[config.mk]
export PLATFORM = ihp-sg13g2
export DESIGN_NAME = instr_fetch
export DESIGN_NICKNAME = d
export VERILOG_FILES = /design/src/rtl/cpu_pkg.sv /design/src/rtl/fetch_queue.sv /design/src/rtl/instr_fetch.sv
export SDC_FILE = /design/constraint.sdc
export NUM_CORES = 1
export LEC_CHECK = 0
export BUFFER_PORTS_ARGS = -buffer_cell sg13g2_buf_2
export CAP_MARGIN = 20
export CORE_UTILIZATION = 55
export DETAILED_ROUTE_END_ITERATION = 6
export GPL_ROUTABILITY_DRIVEN = 0
export PLACE_DENSITY = 0.82
export SLEW_MARGIN = 10
export SYNTH_ARGS = -nofsm -noshare
export SYNTH_HDL_FRONTEND = slang
export SYNTH_SLANG_ARGS = --single-unit
[constraint.sdc]
create_clock -name clk -period 3.3 [get_ports clk]
set_input_delay 0.495 -clock clk [delete_from_list [all_inputs] [get_ports clk]]
set_output_delay 0.495 -clock clk [all_outputs]
set_load 0.01 [all_outputs]
[src/rtl/cpu_pkg.sv]
// Shared CPU definitions: datapath widths, PC step and the fetch queue entry.
package cpu_pkg;

    localparam int XLEN    = 32;
    localparam int INSTR_W = 32;

    localparam logic [XLEN-1:0]    PC_STEP   = 32'd4;
    localparam logic [INSTR_W-1:0] INSTR_NOP = 32'h0000_0000;

    typedef struct packed {
        logic [XLEN-1:0]    pc;
        logic [INSTR_W-1:0] instr;
    } fetch_entry_t;

endpackage

[src/rtl/fetch_queue.sv]
// Circular FIFO of fetched {pc, instr} pairs with synchronous clear.
module fetch_queue
    import cpu_pkg::*;
#(
    parameter int DEPTH = 2
) (
    input  logic                         clk,
    input  logic                         rst,
    input  logic                         clear,
    input  logic                         push,
    input  logic                         pop,
    input  logic [XLEN-1:0]              wr_pc,
    input  logic [INSTR_W-1:0]           wr_instr,
    output logic [$clog2(DEPTH):0]       count,
    output logic [XLEN-1:0]              head_pc,
    output logic [INSTR_W-1:0]           head_instr
);

    localparam int PTR_W = $clog2(DEPTH);
    localparam int CNT_W = PTR_W + 1;

    fetch_entry_t     mem [DEPTH];
    logic [PTR_W-1:0] wr_ptr;
    logic [PTR_W-1:0] rd_ptr;

    // Storage is cleared on reset so the head outputs read zero before any fetch.
    always_ff @(posedge clk) begin
        if (rst) begin
            for (int unsigned i = 0; i < DEPTH; i++) begin
                mem[i] <= '{pc: '0, instr: INSTR_NOP};
            end
            wr_ptr <= '0;
            rd_ptr <= '0;
            count  <= '0;
        end else if (clear) begin
            wr_ptr <= '0;
            rd_ptr <= '0;
            count  <= '0;
        end else begin
            if (push) begin
                mem[wr_ptr] <= '{pc: wr_pc, instr: wr_instr};
                wr_ptr      <= wr_ptr + PTR_W'(1);
            end
            if (pop) begin
                rd_ptr <= rd_ptr + PTR_W'(1);
            end
            case ({push, pop})
                2'b10:   count <= count + CNT_W'(1);
                2'b01:   count <= count - CNT_W'(1);
                default: count <= count;
            endcase
        end
    end

    assign head_pc    = mem[rd_ptr].pc;
    assign head_instr = mem[rd_ptr].instr;

endmodule

[src/rtl/instr_fetch.sv]
// Fetch stage: PC register addressing instruction RAM, redirect handling,
// and a small queue of fetched instructions toward decode.
module instr_fetch
    import cpu_pkg::*;
#(
    parameter logic [XLEN-1:0] RESET_PC = 32'h0000_0000,
    parameter int              DEPTH    = 2
) (
    input  logic                clk,
    input  logic                rst,
    output logic [XLEN-1:0]     addr_imem_o,
    input  logic [INSTR_W-1:0]  instr_imem_i,
    input  logic                halt_i,
    input  logic                redirect_valid_i,
    input  logic [XLEN-1:0]     redirect_pc_i,
    output logic                misalign_o,
    output logic                valid_dec_o,
    input  logic                ready_dec_i,
    output logic [INSTR_W-1:0]  instr_dec_o,
    output logic [XLEN-1:0]     pc_dec_o
);

    localparam int CNT_W = $clog2(DEPTH) + 1;

    logic [XLEN-1:0]  pc;
    logic [CNT_W-1:0] count;
    logic             push;
    logic             pop;

    assign addr_imem_o = pc;
    assign valid_dec_o = (count != '0);

    // Redirect outranks both queue operations; a pop never frees space for a same-cycle push.
    assign push = !rst && !redirect_valid_i && !halt_i && (count < CNT_W'(DEPTH));
    assign pop  = valid_dec_o && ready_dec_i && !redirect_valid_i;

    always_ff @(posedge clk) begin
        if (rst) begin
            pc         <= RESET_PC;
            misalign_o <= 1'b0;
        end else begin
            misalign_o <= redirect_valid_i && (|redirect_pc_i[1:0]);
            if (redirect_valid_i) begin
                pc <= {redirect_pc_i[XLEN-1:2], 2'b00};
            end else if (push) begin
                pc <= pc + PC_STEP;
            end
        end
    end

    fetch_queue #(
        .DEPTH(DEPTH)
    ) u_queue (
        .clk        (clk),
        .rst        (rst),
        .clear      (redirect_valid_i),
        .push       (push),
        .pop        (pop),
        .wr_pc      (pc),
        .wr_instr   (instr_imem_i),
        .count      (count),
        .head_pc    (pc_dec_o),
        .head_instr (instr_dec_o)
    );

endmodule

Yosys cells after proc, flatten, opt, wreduce, memory -nomap -nowiden --
Memory sizes are Yosys's and may differ from the RTL's. A register that Yosys moved wholly into a read port is not among the register bits. Cells that the tools add are included.
Operators by class: add/subtract/negate cells 5, $mul 0, divide/modulo/power cells 0, order comparisons 1, eq/ne operators 2, shift operators 0, multiplexer cells 14, bitwise operators 0, reduce and logical (&&, ||, !) cells 15
Operators by type and width (number):
- $mux 32 | 2
- $mux 64 | 1
- $reduce_or 64->1 | 1
- $add 32x3->32 const B | 1
- $mux 1 | 10
- $logic_and 1x1->1 | 6
- $reduce_bool 2->1 | 3
- $pmux 2 s2 | 1
- $reduce_or 2->1 | 2
- $logic_not 1->1 | 3
- $add 1x1->1 const B | 2
- $add 2x1->2 const B | 1
- $eq 2x1->1 const B | 1
- $eq 2x2->1 const B | 1
- $lt 2x2->1 const B | 1
- $sub 2x1->2 const B | 1
Storage, ports and cells: register bits 37, latch bits 0, memory bits (writable) 128, memory bits (read-only) 0, bits of input ports 69, output and inout port bits 98, logic and storage cells 44, memories 1
Memories:
- u_queue.mem | words 2, bits a word 64, rd ports 1, clocked after memory_dff 1, wr ports 2, RTL line fetch_queue.sv:22 | fetch_entry_t mem [DEPTH];

Depth between registers and ports, before layout --
Gate-level depths: netlist of the first run.
word-level depth 10, gate-level depth with buffers 9, gate-level depth less buffers 5

Hierarchy --
From an unflattened synthesis of the first run, not the netlist that was laid out.
Second synthesis, totals: cells, all modules 908, area, all modules 15832.4 um2
Modules (own cells, without submodules):
- fetch_queue | times used 1, cells each 674, area each 12212.7 um2
- instr_fetch | times used 1, cells each 234, area each 3619.7 um2

Least setup slack after synthesis of the first run --
Ideal clock, no wire load.
path kind input to register, start point input port rst, end point memory u_queue.mem[1][10] in the netlist's numbering, data arrival time 1.339 ns, data required time 3.177 ns, path slack 1.838 ns, stages on the path 9, cells stage by stage buf_2 > or2_1 > buf_2 > nor2_1 > and2_1 > buf_2 > buf_2 > buf_2 > o21ai_1
RTL lines:
- from (decl) | RTL line instr_fetch.sv:10 | input logic rst,
- to (decl) | RTL line fetch_queue.sv:22

==> key figures, run 1 <==
Min path
  – Hold Startpoint: u_queue.mem[1][31]$_SDFFCE_PN0P_
  – Hold path depth: 2
  – Hold Path Sink: u_queue.mem[1][31]$_SDFFCE_PN0P_
  – Tightest Hold Check Type: flop to flop

STA
  – Final worst path period share: 0.6642
  – Worst setup skew after layout: just over 0.006 ns
  – RSZ-0062 raised after global routing: no
  – Max-fanout violation count: 1
  – Minimum clock period: ~2.2 ns
  – Worst hold margin: approximately 0.29 ns
  – Fmax: between 400 and 500 MHz
  – Worst slew margin: 0.8127
  – Setup violators final: 0
  – Final Hold Fails: 0
  – Worst-Margin Slew: between 0.4 and 0.5 ns
  – Fin Setup TNS: 0 ns
  – Final Max Tran Viols: 0
  – Fin worst setup slack: 1.108 ns

Yosys
  – Predominant post-synthesis flop cell: dfrbpq_1
  – Ys Warns: 1
  – Seq/Total Area, Yosys: 0.5335
  – Mean Syn Cell Area: roughly 17 µm²
  – Synth cell types: 31
  – Cell Area, Synth: between 10,000 and 15,000 µm²
  – Cells after Synth: approximately 890
  – #FFs+latches synth: 160

Routing
  – Wire length on Metal4: around 530 µm
  – Routed wl Metal3: 13,430 µm
  – DR WL/cell: approximately 23 µm
  – Vias per cell: approximately 5.4
  – DR iter-0 viols: 364
  – Routed WL: just under 30,000 µm
  – Vias: about 6,800
  – Antenna Nets Post-Route: 0
  – Post-route Metal2 wirelength: about 15,000 µm
  – Initial DRT Pass Iterations: 4
  – DRC: 0

Outcome
  – Failing checks: max-fanout violations
  – Status: finished with violations

Critical path
  – Critical Path Fanout Max: 8
  – WP data arrival: 1.70 ns
  – CP endpoint kind: output pin
  – Worst Reg-to-Reg Cells: 8
  – Crit path kind: flop to output pin
  – FF-to-FF Start: u_queue.count[1]$_SDFFE_PP0P_
  – Startpoint types: flop
  – R2R Path End: u_queue.mem[0][53]$_SDFFCE_PN0P_
  – R2r setup slk: approximately 1.4 ns
  – CP required: 2.80 ns

Global route
  – Largest net degree at the start of global routing: 17
  – Tot GR Track Use: 0.09944
  – First-pass GRT wire length: 46,170 µm
  – Grt ovf: 0
  – Vias in the first global route: ~7,200
  – Initial antenna violation count: 0

CTS
  – Clk root buf: buf_8
  – Htree depth: 5
  – Max Buffers Root-to-Sink: 3
  – Clock Sinks: 160
  – CTS clk-pin slew, worst paths: ~0.030 ns
  – Later-pin clock latency in the skew report: ~0.37 ns
  – Post_cts resized: 0
  – Post-CTS Hold Fix Bufs: 0
  – Post-CTS setup buffers: 0
  – TritonCTS clock tree: built
  – Cts bufs inserted: between 40 and 50

Die
  – Die width: 198.4 µm
  – Die Y: between 150 and 200 µm
  – Ports: ~170
  – Initial Util: 0.5688
  – Num rows: 42
  – Core area: roughly 26,000 µm²
  – Die area: between 30,000 and 40,000 µm²
  – Tap cell count: 0

Cells and area
  – P&R area growth vs syn: 27.70%
  – Final core occ: 0.7263
  – Number of diodes: 0
  – Nets: about 1,300
  – Share of cells above drive strength 1: 0.1713
  – Finished Layout Cells: 1,267

Place
  – Detail Placement HPWL: around 23,000 µm
  – Post-Place Worst Slack: roughly 1.1 ns
  – DP Cell Count: ~1,200
  – PortBufs: approximately 160

Power
  – Pwr dens: around 270 nW/µm²
  – Worst vdd ir: 7.901 mV
  – Leakage: 564.6 nW

Flow run
  – Max cap viols: 0
-- layer usage --
metal   GRT usage  up-vias  part of all wire
Metal4          0        0             0.018
Metal5          0        -                 0
Metal3     0.1648       88              0.46
Metal2     0.2404     3042              0.52
Metal1          -     3684                 -
-- per-stage QoR --
stage / area, µm² / total power [W]
final: 18760 / 0.005066
after global routing: 18760 / 0.005201
after CTS: 18760 / 0.005077
after detailed placement: 17260 / 0.003015
after global placement: 17260 / 0.003008
after floorplan: 15870 / 0.002903
-- power breakdown --
part	internal, W	total [W]	switching, W
Clock	0.00144	0.00207	0.000632
Sequential	0.00270	0.00274	0.0000396
Combinational	0.000106	0.000254	0.000147
-- worst max-delay path by stage --
stage                      start                                to  slack, ns
after global placement    halt_i  u_queue.mem[0][54]$_SDFFCE_PN0P_       1.19
after global routing        flop                   instr_dec_o[11]       0.96
final                       flop                   instr_dec_o[11]       1.11
after floorplan              rst  u_queue.mem[1][10]$_SDFFCE_PN0P_       1.84
after CTS                   flop                   instr_dec_o[11]       1.06
after detailed placement  halt_i  u_queue.mem[0][56]$_SDFFCE_PN0P_       1.09
-- worst max-delay path, cell delays in order, from the launching register on --
cell      delay (ns)
dfrbpq_1        0.26
buf_1           0.22
buf_1           0.26
buf_1           0.27
mux2_1          0.22
buf_2           0.09
-- layout by cell type (no fill, tap or decap) --
master	n
nand4_1	13
xnor2_1	4
nand2_1	279
a21o_1	2
buf_1	87
a21oi_1	19
tiehi	160
nor2_1	14
nand2b_1	3
a221oi_1	5
and2_1	13
a22oi_1	6
buf_8	33
o21ai_1	145
nor2_2	2
dfrbpq_1	160
or2_1	7
tielo	4
nor4_1	4
and3_1	3
buf_2	164
nor4_2	2
xor2_1	17
nor2b_1	5
and4_1	5
buf_16	16
mux2_1	64
or3_1	1
inv_1	9
nor3_1	7
nand3_1	14
-- sequential cells by signal, summed over array words and instances (netlist names), named ones only --
register,cells
addr_imem_o,30
misalign_o,1
u_queue.count,2
u_queue.mem,124
u_queue.rd_ptr,1
u_queue.wr_ptr,1
-- logic make-up after synthesis --
| logic type | share of synthesized area |
|---|---|
| buffers and inverters | 0.05298 |
| muxes | 0.07903 |
| DFF | 0.5335 |
| other | 0.0009879 |
| xor gates and xnor gates | 0.02075 |
| and+or+nand+nor | 0.2004 |
| AOI/OAI and AO/OA | 0.1124 |
-- synth_stat cells (2+ instances only) --
master | instances | share of area
a21o_1 | 2 | 0.0017
a21oi_1 | 19 | 0.012
a221oi_1 | 5 | 0.0049
a22oi_1 | 6 | 0.0044
and2_1 | 13 | 0.0080
and3_1 | 3 | 0.0026
and4_1 | 5 | 0.0049
buf_1 | 51 | 0.025
buf_2 | 27 | 0.017
buf_4 | 3 | 0.0030
buf_8 | 3 | 0.0048
dfrbpq_1 | 160 | 0.53
inv_1 | 9 | 0.0033
mux2_1 | 64 | 0.079
nand2_1 | 279 | 0.14
nand2b_1 | 3 | 0.0019
nand3_1 | 14 | 0.0086
nand4_1 | 13 | 0.0096
nor2_1 | 14 | 0.0069
nor2_2 | 2 | 0.0015
nor2b_1 | 5 | 0.0031
nor3_1 | 7 | 0.0043
nor4_1 | 4 | 0.0030
nor4_2 | 2 | 0.0030
o21ai_1 | 145 | 0.090
or2_1 | 7 | 0.0043
xnor2_1 | 4 | 0.0040
xor2_1 | 17 | 0.017
-- layout make-up --
cell class	instances	area, µm²
multi-input combinational	634	6062
inverter	9	48.99
tie	164	1190
timing repair buffer	251	2119
fill	1162	7071
clock buffer	49	1504
sequential	160	7838
Power figures use the tool's default switching activity.
==> inputs of run 2 (changes only) <==
Clock period 3.3 ns to 2.1 ns, I/O delays scaled along.
==> run 2 against run 1 <==
  * The flow still finishes with violations (max-fanout violations)
  * Via count grew 0.51%
  * Worst hold slack got worse by 0.18 ns
  * First-iteration DRC count is 13% higher
  * Sequential share of layout area decreased by 0.38 points
  * Clock power rose by 57%
  * Critical path type unchanged
  * Highest routed layer unchanged
==> key figures, run 2 (synthesis results as in run 1) <==
Outcome
  – Failing checks: max-fanout violations
  – Status: finished with violations

STA
  – Max-fanout violation count: 1
  – Setup violators final: 0
  – RSZ-0062 raised after global routing: no
  – Fmax: approximately 570 MHz
  – Final worst path period share: 0.8419
  – Worst slew margin: 0.8442
  – Worst-Margin Slew: about 0.4 ns
  – Final Max Tran Viols: 0
  – Fin Setup TNS: 0 ns
  – Final Hold Fails: 0
  – Minimum clock period: roughly 1.8 ns
  – Worst setup skew after layout: 0.006133 ns

Power
  – Psw: approximately 0.0013 W
  – Final Power: 0.007963 W
  – Pwr dens: ~420 nW/µm²
  – Switching Fraction: 0.1612
  – Worst vdd ir: 7.952 mV
  – Clock power share: 0.408
  – Combinational power share: 0.051
  – Sequential power share: 0.541
  – Leakage: approximately 550 nW
  – Int Pwr: ~0.0067 W

Routing
  – Post-route Metal2 wirelength: 15,440 µm
  – Routed wl Metal3: around 13,000 µm
  – DRC: 0
  – Antenna Nets Post-Route: 0
  – DR WL/cell: 22.89 µm
  – Top layer used by detailed routing: Metal4
  – Initial DRT Pass Iterations: 5
  – Wire length on Metal4: 645 µm
  – DR iter-0 viols: between 400 and 500
  – Vias per cell: around 5.3
  – Vias: approximately 6,800
  – Routed WL: 29,320 µm

CTS
  – Post-CTS Hold Fix Bufs: 0
  – Cts bufs inserted: between 40 and 50
  – Later-pin clock latency in the skew report: between 0.3 and 0.4 ns
  – Post_cts resized: 0
  – Htree depth: 5
  – Clk root buf: buf_8
  – Max Buffers Root-to-Sink: 3
  – TritonCTS clock tree: built
  – Clock Sinks: 160
  – CTS clk-pin slew, worst paths: ~0.03 ns
  – Post-CTS setup buffers: 0

Cells and area
  – Biggest register: u_queue.mem
  – Max FFs per register: between 100 and 150
  – Number of diodes: 0
  – Commonest non-fill, non-tap cell in the layout: nand2_1
  – P&R area growth vs syn: 28.86%
  – Commonest cells after routing, fill and taps aside: nand2_1, buf_2, dfrbpq_1, tiehi, o21ai_1
  – Share of cells above drive strength 1: 0.1756
  – Final core occ: 0.7329
  – Nets: between 1,000 and 1,500

Critical path
  – CP endpoint kind: output pin
  – Delay of the slowest critical-path stage: roughly 0.28 ns
  – CP required: 1.78 ns
  – Startpoint types: flop
  – WP data arrival: approximately 1.5 ns
  – Crit path kind: flop to output pin
  – Critical Path Fanout Max: 8
  – Cell-by-cell trace of the critical path: buf_1, buf_1, mux2_1, buf_2
  – Critical path's most frequent cell: buf_1
  – Slowest CP cell: buf_1

Die
  – Die Y: about 200 µm
  – Die width: 198.4 µm
  – Initial Util: 0.5688
  – Core area: about 26,000 µm²
  – Ports: approximately 170
  – Num rows: 42
  – Die area: 39,380 µm²
  – Tap cell count: 0

Global route
  – Vias in the first global route: 7,192
  – Grt ovf: 0
  – Initial antenna violation count: 0
  – Tot GR Track Use: 0.09988
  – First-pass GRT wire length: about 46,000 µm
  – Largest net degree at the start of global routing: 17

Flow run
  – Max cap viols: 0

Min path
  – Tightest Hold Check Type: input pin to flop

Place
  – PortBufs: ~160
  – Detail Placement HPWL: roughly 23,000 µm
## run 2: layer usage
metal | GRT usage | vias up
Metal4 | 0.0008998 | 0
Metal1 | - | 3712
Metal2 | 0.2434 | 3039
Metal5 | 0 | -
Metal3 | 0.1633 | 98
## run 2: area by class of cell
type | count | area [µm²]
Multi-Input combinational cell | 634 | 6062
Sequential cell | 160 | 7838
Clock buffer | 49 | 1504
Inverter | 9 | 48.99
Tie cell | 164 | 1190
Fill cell | 1163 | 6900
Timing Repair Buffer | 265 | 2290
## run 2: metrics by stage
step                std cells  hold WS (ns)  area (µm²)  worst slack, ns
finish                   1281        0.1126       18930           0.3321
global route             1281       0.08375       18930           0.2239
CTS                      1281       0.08290       18930           0.3076
detailed placement       1232        0.2846       17430           0.4493
global placement         1232        0.2805       17430           0.5069
floorplan                1051        0.2718       15870           0.8051
## run 2: final timing paths
check                                                       from                                to  slack (ns)  cells past startpoint
worst min register to register  u_queue.mem[0][38]$_SDFFCE_PN0P_  u_queue.mem[0][38]$_SDFFCE_PN0P_        0.29                      2
worst min-delay path                           redirect_pc_i[15]      addr_imem_o[15]$_SDFFE_PP0P_        0.11                      3
worst max register to register      addr_imem_o[16]$_SDFFE_PP0P_      addr_imem_o[18]$_SDFFE_PP0P_        0.52                      6
worst max-delay path                                        flop                   instr_dec_o[27]        0.33                      4
## run 2: worst max-delay path, delay by kind of cell (launching register included)
kind | cells | cell delay, ns
buffers and inverters | 3 | 0.60
DFF | 1 | 0.26
muxes | 1 | 0.23
## run 2: power by group through the flow
stage                     clock network, W  logic, W  registers (W)
after floorplan                          0  0.000240        0.00432
after global placement                   0  0.000391        0.00434
after detailed placement                 0  0.000398        0.00434
after CTS                          0.00326  0.000401        0.00431
after global routing               0.00342  0.000450        0.00432
final                              0.00325  0.000404        0.00431
==> inputs of run 3 (changes only) <==
Settings changed: CORE_UTILIZATION 55 to 51, PLACE_DENSITY 0.82 to 0.8.
Clock period 2.1 ns to 1.5 ns, I/O delays scaled along.
==> run 3 against run 2 <==
  * The flow still finishes with violations (max-fanout violations)
  * Clock skew about the same
  * Cell count increased by 2.0%
  * Sequential share of layout area decreased by 0.91 points
  * Combinational power increased by 52%
  * Critical path depth increased by 2
  * Die area increased by 6.4%
  * Count of clock-buffer cells in the layout unchanged
  * Worst setup slack got worse by 0.29 ns
  * Sequential cell count unchanged
  * Total power increased by 40%
  * Largest cell class unchanged
  * Highest routed layer unchanged
==> key figures, run 3 (synthesis results as in run 1) <==
Outcome
  – Status: finished with violations
  – Failing checks: max-fanout violations

Global route
  – Initial antenna violation count: 0
  – Largest net degree at the start of global routing: 17
  – Vias in the first global route: between 7,000 and 8,000
  – Grt ovf: 0
  – First-pass GRT wire length: 47,070 µm
  – Tot GR Track Use: 0.09597

Die
  – Ports: around 170
  – Tap cell count: 0
  – Num rows: 44
  – Die Y: slightly above 200 µm
  – Die width: ~200 µm
  – Die area: approximately 42,000 µm²
  – Core area: around 28,000 µm²
  – Initial Util: 0.5214

Critical path
  – Delay of the slowest critical-path stage: 0.29 ns
  – Cell-by-cell trace of the critical path: nand4_1, buf_1, nor4_2, nand4_1, xor2_1, o21ai_1
  – Slowest CP cell: nor4_2
  – Critical Path Fanout Max: 7
  – CP endpoint kind: flop
  – Crit path kind: flop to flop
  – Startpoint types: flop
  – CP required: between 1.5 and 2 ns
  – Critical path's most frequent cell: nand4_1
  – WP data arrival: 1.69 ns

Routing
  – Routed WL: between 30,000 and 40,000 µm
  – Vias per cell: ~5.3
  – Initial DRT Pass Iterations: 4
  – Vias: between 6,000 and 7,000
  – DRC: 0
  – DR WL/cell: around 23 µm
  – DR iter-0 viols: 305
  – Antenna Nets Post-Route: 0

CTS
  – Max Buffers Root-to-Sink: 3
  – Clk root buf: buf_8
  – Post-CTS setup buffers: 0
  – Clock Sinks: 160
  – TritonCTS clock tree: built
  – Later-pin clock latency in the skew report: 0.37 ns
  – CTS clk-pin slew, worst paths: approximately 0.03 ns
  – Htree depth: 5
  – Cts bufs inserted: 49

Cells and area
  – Post-route cell area: just under 20,000 µm²
  – Commonest cells after routing, fill and taps aside: nand2_1, buf_2, tiehi
  – Nets: approximately 1,400
  – Final core occ: 0.6872
  – Biggest register: u_queue.mem
  – P&R area growth vs syn: 31.80%
  – Finished Layout Cells: around 1,300
  – Share of cells above drive strength 1: 0.1943
  – Commonest non-fill, non-tap cell in the layout: nand2_1
  – Number of diodes: 0
  – Max FFs per register: roughly 120
  – # fillers: ~1,400

STA
  – Worst-Margin Slew: around 0.30 ns
  – Fmax: ~700 MHz
  – Setup violators final: 0
  – Max-fanout violation count: 1
  – Final worst path period share: 0.9736
  – Fin worst setup slack: around 0.04 ns
  – RSZ-0062 raised after global routing: yes
  – Final Max Tran Viols: 0
  – Final Hold Fails: 0
  – Minimum clock period: 1.460 ns
  – Worst hold margin: between 0.02 and 0.025 ns
  – Worst setup skew after layout: between 0.005 and 0.006 ns
  – Worst slew margin: 0.8815

Place
  – Detail Placement HPWL: between 20,000 and 25,000 µm
  – Instance area after placement: 17,790 µm²
  – DP Cell Count: ~1,300
  – Post-Place Worst Slack: -0.05300 ns
  – PortBufs: between 150 and 200

Flow run
  – Max cap viols: 0

Power
  – Worst vdd ir: roughly 7.9 mV
  – Leakage: 675.3 nW
  – Pwr dens: roughly 580 nW/µm²

Min path
  – Tightest Hold Check Type: input pin to flop
[run 3: changes by cell type in the layout (fill, tap and decap cells not counted), moves of 2 or more]
cell	change
buf_4	+9
buf_2	+8
buf_8	+8
dlygate4sd3_1	+2
[run 3: layer usage]
metal   track usage  wire length (µm)  part of all wire  up-vias
Metal1            -                 -                 -     3775
Metal2       0.2328             15840              0.53     3054
Metal3       0.1570             13590              0.45      116
Metal4     0.002014               723             0.024        0
Metal5            0                 0                 0        -
[run 3: power breakdown]
group	internal, W	switching, W
sequential	0.00595	0.0000621
combinational	0.000261	0.000355
clock	0.00316	0.00139
[run 3: metrics by stage]
step / TNS, ns / power (W)
floorplan: 0 / 0.006386
global route: -0.01697 / 0.01149
detailed placement: -0.2333 / 0.006663
CTS: 0 / 0.01120
finish: 0 / 0.01117
global placement: 0 / 0.006647
[run 3: critical path: cells and delay by family (launching register included)]
family | cells | cell delay [ns]
AND/OR/NAND/NOR | 3 | 0.70
AO/OA/AOI/OAI | 1 | 0.09
buffers and inverters | 1 | 0.18
XOR/XNOR | 1 | 0.13
flip-flops | 1 | 0.23
[run 3: timing repair]
item                                   in CTS  in global routing
gates resized for setup                     1                  7
setup endpoints to repair                  37                 31
endpoints found under the hold margin       0                  3
hold buffers                                0                  2
[run 3: final timing paths]
path              slack [ns]  cells after the start                                to                            start
setup / recovery        0.04                      6      addr_imem_o[29]$_SDFFE_PP0P_      addr_imem_o[8]$_SDFFE_PP0P_
hold / removal          0.02                      3  u_queue.mem[0][29]$_SDFFCE_PN0P_                 instr_imem_i[29]
setup reg to reg        0.04                      6      addr_imem_o[29]$_SDFFE_PP0P_      addr_imem_o[8]$_SDFFE_PP0P_
hold reg to reg         0.29                      2   u_queue.mem[0][1]$_SDFFCE_PN0P_  u_queue.mem[0][1]$_SDFFCE_PN0P_
[run 3: final cells by class]
cell class	count	area [µm²]	area share
flip-flops and latches	160	7840	0.4049
multi-input cells	634	6075	0.3137
repair buffers	291	2707	0.1398
clock buffers	49	1504	0.07767
tie cells	164	1190	0.06146
inverters	9	48.99	0.002530
